File: src/rtl/mem_access_stage.sv
// MEM stage: EX/MEM in, registered MEM/WB out, one bus access in flight.
// Ports: EX/MEM inputs, req/ack data bus, MEM/WB outputs, fault pulses.
module mem_access_stage #(
  parameter int TIMEOUT_CYCLES = 1023
) (
  input  logic        clk,
  input  logic        rst,
  input  logic        in_valid,
  input  logic [31:0] in_pc,
  input  logic [31:0] in_alu_result,
  input  logic [31:0] in_rs2_data,
  input  logic [4:0]  in_rd,
  input  logic        in_reg_write,
  input  logic        in_mem_read,
  input  logic        in_mem_write,
  input  logic [1:0]  in_mem_width,
  input  logic        in_mem_unsigned,
  output logic        mem_stall,
  output logic        bus_req,
  output logic        bus_we,
  output logic [31:0] bus_addr,
  output logic [31:0] bus_wdata,
  output logic [3:0]  bus_be,
  input  logic        bus_ack,
  input  logic [31:0] bus_rdata,
  output logic        wb_valid,
  output logic [31:0] wb_pc,
  output logic [4:0]  wb_rd,
  output logic        wb_reg_write,
  output logic [31:0] wb_data,
  output logic        mem_misalign,
  output logic        mem_bus_error,
  output logic [31:0] mem_fault_addr
);

  localparam int CW = $clog2(TIMEOUT_CYCLES + 1);

  typedef enum logic {S_IDLE, S_WAIT} state_t;

  state_t          state, state_d;
  logic [CW-1:0]   cnt;
  logic [1:0]      off;
  logic            is_mem, is_byte, is_half, is_word;
  logic            misal, timeout;
  logic [3:0]      be_d;
  logic [31:0]     wdata_d, shifted, load_val;

  always_comb begin
    off     = in_alu_result[1:0];
    is_mem  = in_valid & (in_mem_read | in_mem_write);
    is_word = in_mem_width[1];
    is_half = (in_mem_width == 2'b01);
    is_byte = (in_mem_width == 2'b00);
    misal   = (is_half & off[0]) | (is_word & (off != 2'b00));
    be_d    = 4'b1111;
    wdata_d = in_rs2_data;
    unique case (1'b1)
      is_byte: begin
        be_d    = 4'b0001 << off;
        wdata_d = {4{in_rs2_data[7:0]}};
      end
      is_half: begin
        be_d    = 4'b0011 << off;
        wdata_d = {2{in_rs2_data[15:0]}};
      end
      default: ;
    endcase
    shifted  = bus_rdata >> {off, 3'b000};
    load_val = bus_rdata;
    unique case (1'b1)
      is_byte:
        load_val = {{24{~in_mem_unsigned & shifted[7]}},
                    shifted[7:0]};
      is_half:
        load_val = {{16{~in_mem_unsigned & shifted[15]}},
                    shifted[15:0]};
      default: ;
    endcase
    // An ack in the final counted cycle still wins over the timeout.
    timeout = (state == S_WAIT) & ~bus_ack
            & (cnt == CW'(TIMEOUT_CYCLES));
  end

  always_comb begin
    state_d   = state;
    mem_stall = 1'b0;
    unique case (state)
      S_IDLE: begin
        if (is_mem & ~misal) begin
          mem_stall = 1'b1;
          state_d   = S_WAIT;
        end
      end
      S_WAIT: begin
        mem_stall = ~bus_ack;
        if (bus_ack | timeout)
          state_d = S_IDLE;
      end
      default: state_d = S_IDLE;
    endcase
  end

  always_ff @(posedge clk) begin
    if (rst)
      state <= S_IDLE;
    else
      state <= state_d;
  end

  always_ff @(posedge clk) begin
    if (rst) begin
      cnt            <= '0;
      bus_req        <= 1'b0;
      bus_we         <= 1'b0;
      bus_addr       <= '0;
      bus_wdata      <= '0;
      bus_be         <= '0;
      wb_valid       <= 1'b0;
      wb_pc          <= '0;
      wb_rd          <= '0;
      wb_reg_write   <= 1'b0;
      wb_data        <= '0;
      mem_misalign   <= 1'b0;
      mem_bus_error  <= 1'b0;
      mem_fault_addr <= '0;
    end else begin
      mem_misalign  <= 1'b0;
      mem_bus_error <= 1'b0;
      unique case (state)
        S_IDLE: begin
          wb_pc   <= in_pc;
          wb_rd   <= in_rd;
          wb_data <= in_alu_result;
          if (!in_valid) begin
            wb_valid     <= 1'b0;
            wb_reg_write <= 1'b0;
          end else if (!is_mem) begin
            wb_valid     <= 1'b1;
            wb_reg_write <= in_reg_write;
          end else if (misal) begin
            wb_valid       <= 1'b1;
            wb_reg_write   <= 1'b0;
            mem_misalign   <= 1'b1;
            mem_fault_addr <= in_alu_result;
          end else begin
            wb_valid     <= 1'b0;
            wb_reg_write <= 1'b0;
            bus_req      <= 1'b1;
            bus_we       <= in_mem_write;
            bus_addr     <= {in_alu_result[31:2], 2'b00};
            bus_be       <= be_d;
            bus_wdata    <= wdata_d;
            cnt          <= '0;
          end
        end
        S_WAIT: begin
          wb_pc <= in_pc;
          wb_rd <= in_rd;
          if (bus_ack) begin
            bus_req      <= 1'b0;
            wb_valid     <= 1'b1;
            wb_reg_write <= in_mem_read & in_reg_write;
            wb_data      <= in_mem_read ? load_val : 32'd0;
          end else if (timeout) begin
            bus_req        <= 1'b0;
            wb_valid       <= 1'b1;
            wb_reg_write   <= 1'b0;
            wb_data        <= 32'd0;
            mem_bus_error  <= 1'b1;
            mem_fault_addr <= in_alu_result;
          end else begin
            cnt <= cnt + 1'b1;
          end
        end
        default: ;
      endcase
    end
  end

endmodule

File: config.mk
export PLATFORM = asap7
export DESIGN_NAME = mem_access_stage
export DESIGN_NICKNAME = d
export VERILOG_FILES = /design/src/rtl/mem_access_stage.sv
export SDC_FILE = /design/constraint.sdc
export NUM_CORES = 1
export LEC_CHECK = 0
export ABC_AREA = 1
export BUFFER_PORTS_ARGS = -buffer_cell BUFx2_ASAP7_75t_R
export CORE_ASPECT_RATIO = 1.25
export CORE_UTILIZATION = 43
export CORNER = BC
export CTS_CLUSTER_DIAMETER = 40
export DETAILED_ROUTE_END_ITERATION = 7
export HOLD_SLACK_MARGIN = 10.0
export PLACE_DENSITY = 0.75
export SETUP_SLACK_MARGIN = 50.0
export SLEW_MARGIN = 0
export SYNTH_ARGS = -nofsm -noshare
export SYNTH_HDL_FRONTEND = slang
export SYNTH_SLANG_ARGS = --single-unit
File: constraint.sdc
# times in ps, capacitances in fF
create_clock -name clk -period 375 [get_ports clk]
set_clock_uncertainty 20 [all_clocks]
set_input_delay 112.5 -clock clk [delete_from_list [all_inputs] [get_ports clk]]
set_output_delay 112.5 -clock clk [all_outputs]
set_load 2 [all_outputs]
==> report_table.html, run 1 <==
<table>
<tr><th>Metric</th><th>Value</th></tr>
<tr><th colspan="2">Die</th></tr>
<tr><td>Y dimension of the die</td><td>22.0 um</td></tr>
<tr><td>I/O pin total</td><td>319</td></tr>
<tr><td>Effective utilization at floorplan</td><td>43.8%</td></tr>
<tr><td>Width of the chip</td><td>18.0 um</td></tr>
<tr><td>Std-Cell Core Area</td><td>315 um^2</td></tr>
<tr><td>Area enclosed by the die boundary</td><td>397 um^2</td></tr>
<tr><td>Cell row count</td><td>73</td></tr>
<tr><th colspan="2">Clock network</th></tr>
<tr><td>Clock insertion delay at the later pin of the skew report</td><td>65 ps</td></tr>
<tr><td>CTS max path bufs</td><td>2</td></tr>
<tr><td>Root buffer cell</td><td>BUFx4</td></tr>
<tr><td>Hold_buf cts</td><td>0</td></tr>
<tr><td>TritonCTS clock tree</td><td>built</td></tr>
<tr><td>Num CTS Buffers</td><td>17</td></tr>
<tr><td>CTS HTree Levels</td><td>4</td></tr>
<tr><td>Clock sink count</td><td>184</td></tr>
<tr><td>Clock-pin slew reported for the worst setup and hold paths after clock tree synthesis</td><td>14 ps</td></tr>
<tr><th colspan="2">Final layout</th></tr>
<tr><td>Final Core Density</td><td>54.5%</td></tr>
<tr><td>Post-layout net count</td><td>1,550</td></tr>
<tr><td># fillers</td><td>1,637</td></tr>
<tr><td>Post-layout instance count excluding filler cells</td><td>1,566</td></tr>
<tr><td>Seq. cell area</td><td>53.7 um^2</td></tr>
<tr><td>Area taken by multi-input logic gates</td><td>67.6 um^2</td></tr>
<tr><td>Area growth from synthesis to layout</td><td>24.4%</td></tr>
<tr><td>Number of diodes added for antenna fixing</td><td>0</td></tr>
<tr><td>Share of post-route cells with drive strength above 1</td><td>42.0%</td></tr>
<tr><th colspan="2">Synthesis</th></tr>
<tr><td>Fraction of synthesized cell area taken by the top area cell type</td><td>38.9%</td></tr>
<tr><td>Count of distinct cell types in the synthesized netlist</td><td>35</td></tr>
<tr><td>Synth top area cells</td><td>DFFHQNx1, AOI21x1, OA21x2</td></tr>
<tr><td>Combined area of all synthesized cells</td><td>138 um^2</td></tr>
<tr><td>Average cell area after synthesis</td><td>0.124 um^2</td></tr>
<tr><td>Most instantiated flip-flop cell in the synthesis netlist</td><td>DFFHQNx1</td></tr>
<tr><td>Flop and latch count out of synthesis</td><td>184</td></tr>
<tr><td>Synthesized netlist cell count</td><td>1,114</td></tr>
<tr><td>Most instantiated cells after synthesis</td><td>INVx1, DFFHQNx1, AOI21x1, OA21x2, AO21x1</td></tr>
<tr><td>Dominant cell by count in the synthesized netlist</td><td>INVx1</td></tr>
<tr><td>Synth warnings</td><td>1</td></tr>
<tr><td>Biggest area consumer among synthesized cells</td><td>DFFHQNx1</td></tr>
<tr><td>Fraction of registers with async set/reset</td><td>0%</td></tr>
<tr><td>Post-synthesis sequential area ratio</td><td>38.9%</td></tr>
<tr><th colspan="2">Placed design</th></tr>
<tr><td>Number of placed cells counting well taps</td><td>1,527</td></tr>
<tr><td>Final estimated routing congestion in global placement</td><td>0.588</td></tr>
<tr><td>Count of port buffers added during placement</td><td>316</td></tr>
<tr><td>Post-DP HPWL</td><td>2770 um</td></tr>
<tr><th colspan="2">Critical path</th></tr>
<tr><td>Kind of critical path</td><td>primary input to output pin</td></tr>
<tr><td>Arrival time at the worst endpoint</td><td>195 ps</td></tr>
<tr><td>Critical Path End Type</td><td>output pin</td></tr>
<tr><td>Maximum fanout count along the critical path</td><td>2</td></tr>
<tr><td>Worst setup SP type</td><td>primary input</td></tr>
<tr><td>Worst EP required</td><td>243 ps</td></tr>
<tr><th colspan="2">Global route</th></tr>
<tr><td>Global-route wire length before repair</td><td>5300 um</td></tr>
<tr><td>Maximum number of pins on one net before global-route repair</td><td>81</td></tr>
<tr><td>Overflow after GRT</td><td>0</td></tr>
<tr><td>All-layer global routing usage</td><td>10.6%</td></tr>
<tr><td>Number of global-route vias before repair</td><td>9,985</td></tr>
<tr><th colspan="2">STA</th></tr>
<tr><td>Max Slew Vio Count</td><td>0</td></tr>
<tr><td>Worst-margin pin slew</td><td>206 ps</td></tr>
<tr><td>Unrepaired setup endpoints after global routing</td><td>true</td></tr>
<tr><td>Worst slew margin</td><td>35.7%</td></tr>
<tr><td>Total negative slack</td><td>0 ps</td></tr>
<tr><td>Final worst path period need</td><td>327 ps</td></tr>
<tr><td>Peak Freq</td><td>3060 MHz</td></tr>
<tr><td>Hold Slack</td><td>19.5 ps</td></tr>
<tr><td>Number of endpoints failing setup at the final stage</td><td>0</td></tr>
<tr><td>Fraction of the cycle the final worst path needs</td><td>87.2%</td></tr>
<tr><td>Number of hold violations in the final report</td><td>0</td></tr>
<tr><th colspan="2">Detailed routing</th></tr>
<tr><td>Total iterations of the first detailed-routing run</td><td>4</td></tr>
<tr><td>Final routed wirelength across all metal layers</td><td>3510 um</td></tr>
<tr><td>Wirelength per Cell</td><td>2.24 um</td></tr>
<tr><td>Routed via count</td><td>10,499</td></tr>
<tr><td>Iteration-0 DRC Markers</td><td>101</td></tr>
<tr><td>Post-DRT Antenna Nets</td><td>0</td></tr>
<tr><td>Remaining design rule violation count</td><td>0</td></tr>
<tr><td>Via density</td><td>6.70</td></tr>
<tr><th colspan="2">Job</th></tr>
<tr><td>Max cap viols</td><td>0</td></tr>
<tr><th colspan="2">Power</th></tr>
<tr><td>Power density over cell area</td><td>11,900 nW/um^2</td></tr>
<tr><td>Leakage dissipation</td><td>0.104 uW</td></tr>
<tr><td>Peak VDD IR</td><td>5.53 mV</td></tr>
<tr><th colspan="2">Run status</th></tr>
<tr><td>Result of the run</td><td>finished, final reports clean</td></tr>
<tr><th colspan="2">Min path</th></tr>
<tr><td>Type of the most critical hold path</td><td>register to register</td></tr>
</table>
## cell families (layout without fill, tap and decap cells)
logic type / Yosys count / count (layout) / share of synthesized area [%]
flops: 184 / 184 / 38.9
simple gates: 200 / 200 / 15.5
buf+inv: 308 / 613 / 12.3
compound gates: 418 / 418 / 33.0
other cells: 1 / 2 / 0.0317
xor+xnor: 3 / 3 / 0.349
## cells in the final DEF (no fill, tap or decap), types with 4 or more instances in the layout
cell / count
AOI21x1: 128
INVx2: 5
BUFx3: 25
NAND3x1: 44
OA211x2: 4
NOR2x1: 25
NAND2x1: 44
AOI22x1: 12
AND3x1: 4
AND2x2: 63
DFFHQNx1: 183
OA21x2: 118
CKINVDCx5p33: 5
NAND2x2: 7
AO22x1: 13
BUFx2: 309
AO21x1: 75
BUFx6f: 15
OAI21x1: 65
INVx1: 221
BUFx10: 16
BUFx24: 5
NOR2x2: 6
## metal layers
metal	vias up	global-route usage, %	wire length (um)
M1	4136	-	-
M2	5491	21.3	1230
M3	667	21.9	1710
M4	205	5.14	399
M5	0	3.58	175
M6	0	0	0
M7	-	0	0
## per-stage QoR
stage          area [um^2]  setup slack (ps)  power [uW]
2_1_floorplan          138              28.1        1130
3_3_place_gp           162              26.7        1250
3_5_place_dp           162              25.5        1260
4_1_cts                171              44.0        2040
5_1_grt                172              45.6        2090
6_report               172              47.9        2040
## worst paths after layout
check	startpoint	to	cells past startpoint	slack (ps)
max	in_mem_write	mem_stall	7	48
min	cnt[9]	cnt[9]	1	20
max reg2reg	cnt[0]	cnt[6]	9	106
min reg2reg	cnt[9]	cnt[9]	1	20
## layout make-up
type,instances,share of cell area [%]
tap,146,2.48
tie,2,0.0510
inverter,230,5.98
clock inverter,9,1.51
multi-input combinational,621,39.4
timing repair buffer,351,15.9
clock buffer,23,3.37
sequential,184,31.3
## critical path: stages
cell	delay, ps
BUFx4f	10
OA21x2	20
NAND2x2	10
NOR2x2	12
INVx3	8
NAND2x2	7
BUFx6f	13
## report_power, final
group,switching [uW],total (uW),internal (uW),leakage [uW]
Sequential,18.3,816,798,0.0298
Combinational,237,421,184,0.0673
Clock,330,801,471,0.00666
Total,585,2040,1450,0.104
## registers in the layout, indices dropped and copies added, names as in the netlist, 4 cells and up
name / count
bus_wdata: 32
mem_fault_addr: 32
wb_data: 32
wb_pc: 32
bus_addr: 30
cnt: 10
wb_rd: 5
bus_be: 4
## timing repair
| item | 4_1_cts | 5_1_grt |
|---|---|---|
| endpoints found under the setup margin | 1 | 1 |
| pin swaps | 6 | 7 |
| resized for setup | 14 | 5 |
| setup buffers | 5 | 2 |
No activity file was read; power rests on OpenSTA's default activity.
==> inputs of run 2 (changes only) <==
Settings changed: CORE_ASPECT_RATIO 1.25 to 0.9, CORE_UTILIZATION 43 to 53, PLACE_DENSITY 0.75 to 0.88, SETUP_SLACK_MARGIN 50.0 to unset.
==> report_table.html, run 2 (synthesis gave the netlist of run 1 again) <==
<table>
<tr><th>Metric</th><th>Value</th></tr>
<tr><th colspan="2">Run status</th></tr>
<tr><td>Result of the run</td><td>finished, final reports clean</td></tr>
<tr><th colspan="2">Clock network</th></tr>
<tr><td>Root buffer cell</td><td>BUFx4</td></tr>
<tr><td>Num CTS Buffers</td><td>17</td></tr>
<tr><td>Clock insertion delay at the later pin of the skew report</td><td>63 ps</td></tr>
<tr><td># Post-CTS Setup Buffers</td><td>0</td></tr>
<tr><td>TritonCTS clock tree</td><td>built</td></tr>
<tr><td>Hold_buf cts</td><td>0</td></tr>
<tr><td>Number of gates resized after CTS</td><td>0</td></tr>
<tr><td>Clock-pin slew reported for the worst setup and hold paths after clock tree synthesis</td><td>15 ps</td></tr>
<tr><td>Clock sink count</td><td>184</td></tr>
<tr><td>CTS HTree Levels</td><td>4</td></tr>
<tr><td>CTS max path bufs</td><td>2</td></tr>
<tr><th colspan="2">Min path</th></tr>
<tr><td>WHS Path Cells</td><td>1</td></tr>
<tr><td>Hold Startpoint</td><td>cnt[9]</td></tr>
<tr><td>Hold path endpoint</td><td>cnt[9]</td></tr>
<tr><td>Type of the most critical hold path</td><td>register to register</td></tr>
<tr><th colspan="2">Power</th></tr>
<tr><td>Peak VDD IR</td><td>5.57 mV</td></tr>
<tr><td>Power density over cell area</td><td>11,300 nW/um^2</td></tr>
<tr><td>Leakage dissipation</td><td>0.100 uW</td></tr>
<tr><th colspan="2">Detailed routing</th></tr>
<tr><td>Highest metal used</td><td>M5</td></tr>
<tr><td>Routed wire length on M4</td><td>532 um</td></tr>
<tr><td>Routed via count</td><td>10,513</td></tr>
<tr><td>Post-DRT Antenna Nets</td><td>0</td></tr>
<tr><td>Total iterations of the first detailed-routing run</td><td>6</td></tr>
<tr><td>Iteration-0 DRC Markers</td><td>222</td></tr>
<tr><td>Wl on M2</td><td>1210 um</td></tr>
<tr><td>Remaining design rule violation count</td><td>0</td></tr>
<tr><td>Via density</td><td>6.90</td></tr>
<tr><td>Wire length on M3</td><td>1500 um</td></tr>
<tr><td>Final routed wirelength across all metal layers</td><td>3370 um</td></tr>
<tr><td>Wirelength per Cell</td><td>2.21 um</td></tr>
<tr><th colspan="2">Die</th></tr>
<tr><td>Std-Cell Core Area</td><td>256 um^2</td></tr>
<tr><td>Width of the chip</td><td>19.0 um</td></tr>
<tr><td>Y dimension of the die</td><td>17.3 um</td></tr>
<tr><td>Effective utilization at floorplan</td><td>53.8%</td></tr>
<tr><td>I/O pin total</td><td>319</td></tr>
<tr><td>Cell row count</td><td>56</td></tr>
<tr><td>Area enclosed by the die boundary</td><td>329 um^2</td></tr>
<tr><th colspan="2">Critical path</th></tr>
<tr><td>Maximum fanout count along the critical path</td><td>18</td></tr>
<tr><td>Reg2reg path depth</td><td>5</td></tr>
<tr><td>Worst setup SP type</td><td>register</td></tr>
<tr><td>CP max stage cell</td><td>DFFHQNx2</td></tr>
<tr><td>Critical Path End Type</td><td>output pin</td></tr>
<tr><td>Kind of critical path</td><td>register to output pin</td></tr>
<tr><td>Worst EP required</td><td>243 ps</td></tr>
<tr><td>Critical path, cell by cell</td><td>NOR2x1 -&gt; INVx1 -&gt; NAND2x1 -&gt; BUFx2</td></tr>
<tr><td>Maximum cell stage delay along the critical path</td><td>74 ps</td></tr>
<tr><td>Reg-to-Reg Start</td><td>state</td></tr>
<tr><td>R2R Setup Slk</td><td>69 ps</td></tr>
<tr><td>R2R Path End</td><td>bus_addr[29]</td></tr>
<tr><td>Arrival time at the worst endpoint</td><td>222 ps</td></tr>
<tr><th colspan="2">Global route</th></tr>
<tr><td>Overflow after GRT</td><td>0</td></tr>
<tr><td>Maximum number of pins on one net before global-route repair</td><td>81</td></tr>
<tr><td>Global-route wire length before repair</td><td>5190 um</td></tr>
<tr><td>All-layer global routing usage</td><td>12.3%</td></tr>
<tr><td>Number of global-route vias before repair</td><td>9,907</td></tr>
<tr><th colspan="2">STA</th></tr>
<tr><td>Number of endpoints failing setup at the final stage</td><td>0</td></tr>
<tr><td>Unrepaired setup endpoints after global routing</td><td>false</td></tr>
<tr><td>Fraction of the cycle the final worst path needs</td><td>94.6%</td></tr>
<tr><td>Max Slew Vio Count</td><td>0</td></tr>
<tr><td>Final worst path period need</td><td>355 ps</td></tr>
<tr><td>Worst-margin pin slew</td><td>264 ps</td></tr>
<tr><td>Final worst setup slack</td><td>20.4 ps</td></tr>
<tr><td>Number of hold violations in the final report</td><td>0</td></tr>
<tr><td>Worst slew margin</td><td>17.6%</td></tr>
<tr><td>Peak Freq</td><td>2820 MHz</td></tr>
<tr><td>Total negative slack</td><td>0 ps</td></tr>
<tr><th colspan="2">Final layout</th></tr>
<tr><td>Commonest non-fill, non-tap cells in the layout</td><td>BUFx2, INVx1, DFFHQNx1, AOI21x1, OA21x2</td></tr>
<tr><td>Final Core Density</td><td>65.3%</td></tr>
<tr><td>Area taken by multi-input logic gates</td><td>67.5 um^2</td></tr>
<tr><td>Post-layout net count</td><td>1,542</td></tr>
<tr><td>Number of diodes added for antenna fixing</td><td>0</td></tr>
<tr><td># fillers</td><td>1,263</td></tr>
<tr><td>Post-layout instance count excluding filler cells</td><td>1,524</td></tr>
<tr><td>Share of post-route cells with drive strength above 1</td><td>41.3%</td></tr>
<tr><td>Area growth from synthesis to layout</td><td>21.4%</td></tr>
<tr><td>Seq. cell area</td><td>53.7 um^2</td></tr>
<tr><td>Most frequent standard cell in the layout excluding fill and tap cells</td><td>BUFx2</td></tr>
<tr><th colspan="2">Placed design</th></tr>
<tr><td>Post-DP HPWL</td><td>2630 um</td></tr>
<tr><td>Post-placement worst setup slack</td><td>17.6 ps</td></tr>
<tr><td>Final estimated routing congestion in global placement</td><td>0.576</td></tr>
<tr><td>Count of port buffers added during placement</td><td>316</td></tr>
<tr><td>Number of placed cells counting well taps</td><td>1,492</td></tr>
<tr><th colspan="2">Job</th></tr>
<tr><td>Max cap viols</td><td>0</td></tr>
</table>
[run 2: worst max path at each step]
| stage | startpoint | endpoint | cells past startpoint | slack, ps |
|---|---|---|---|---|
| detailed placement | in_alu_result[0] | wb_data[21] | 10 | 18 |
| global placement | in_alu_result[0] | wb_data[21] | 10 | 21 |
| floorplan | in_mem_width[1] | mem_stall | 7 | 12 |
| global route | state | mem_stall | 4 | 12 |
| CTS | state | mem_stall | 4 | 19 |
| finish | state | mem_stall | 4 | 20 |
[run 2: final cells by class]
cell class              instances  area share (%)
multi-input cells             621            40.3
flip-flops and latches        184            32.1
repair buffers                343            15.4
inverters                     230            6.10
clock buffers                  18            2.08
clock inverters                14            2.04
well taps                     112            1.95
tie cells                       2          0.0522
[run 2: per-stage QoR]
| stage | total power [uW] | instance area [um^2] | hold WS (ps) |
|---|---|---|---|
| floorplan | 1130 | 138 | 16.6 |
| global placement | 1250 | 161 | 17.6 |
| detailed placement | 1250 | 161 | 18.2 |
| CTS | 1890 | 167 | 18.4 |
| global route | 1940 | 167 | 19.6 |
| finish | 1890 | 167 | 17.9 |
[run 2: power breakdown]
part           switching [uW]  total [uW]  internal, uW
clock                     359         662           303
sequential               20.0         817           797
combinational             234         412           178
[run 2: per-layer routing]
layer,GRT usage (%),vias to the layer above
M3,23.1,777
M7,0,-
M2,28.0,5466
M6,0,0
M5,3.33,0
M1,-,4120
M4,6.38,150
[run 2: critical path: cells and delay by family, from the launching register on]
| family | cells | cell delay [ps] |
|---|---|---|
| flops | 1 | 74 |
| buf+inv | 2 | 43 |
| simple gates | 2 | 40 |
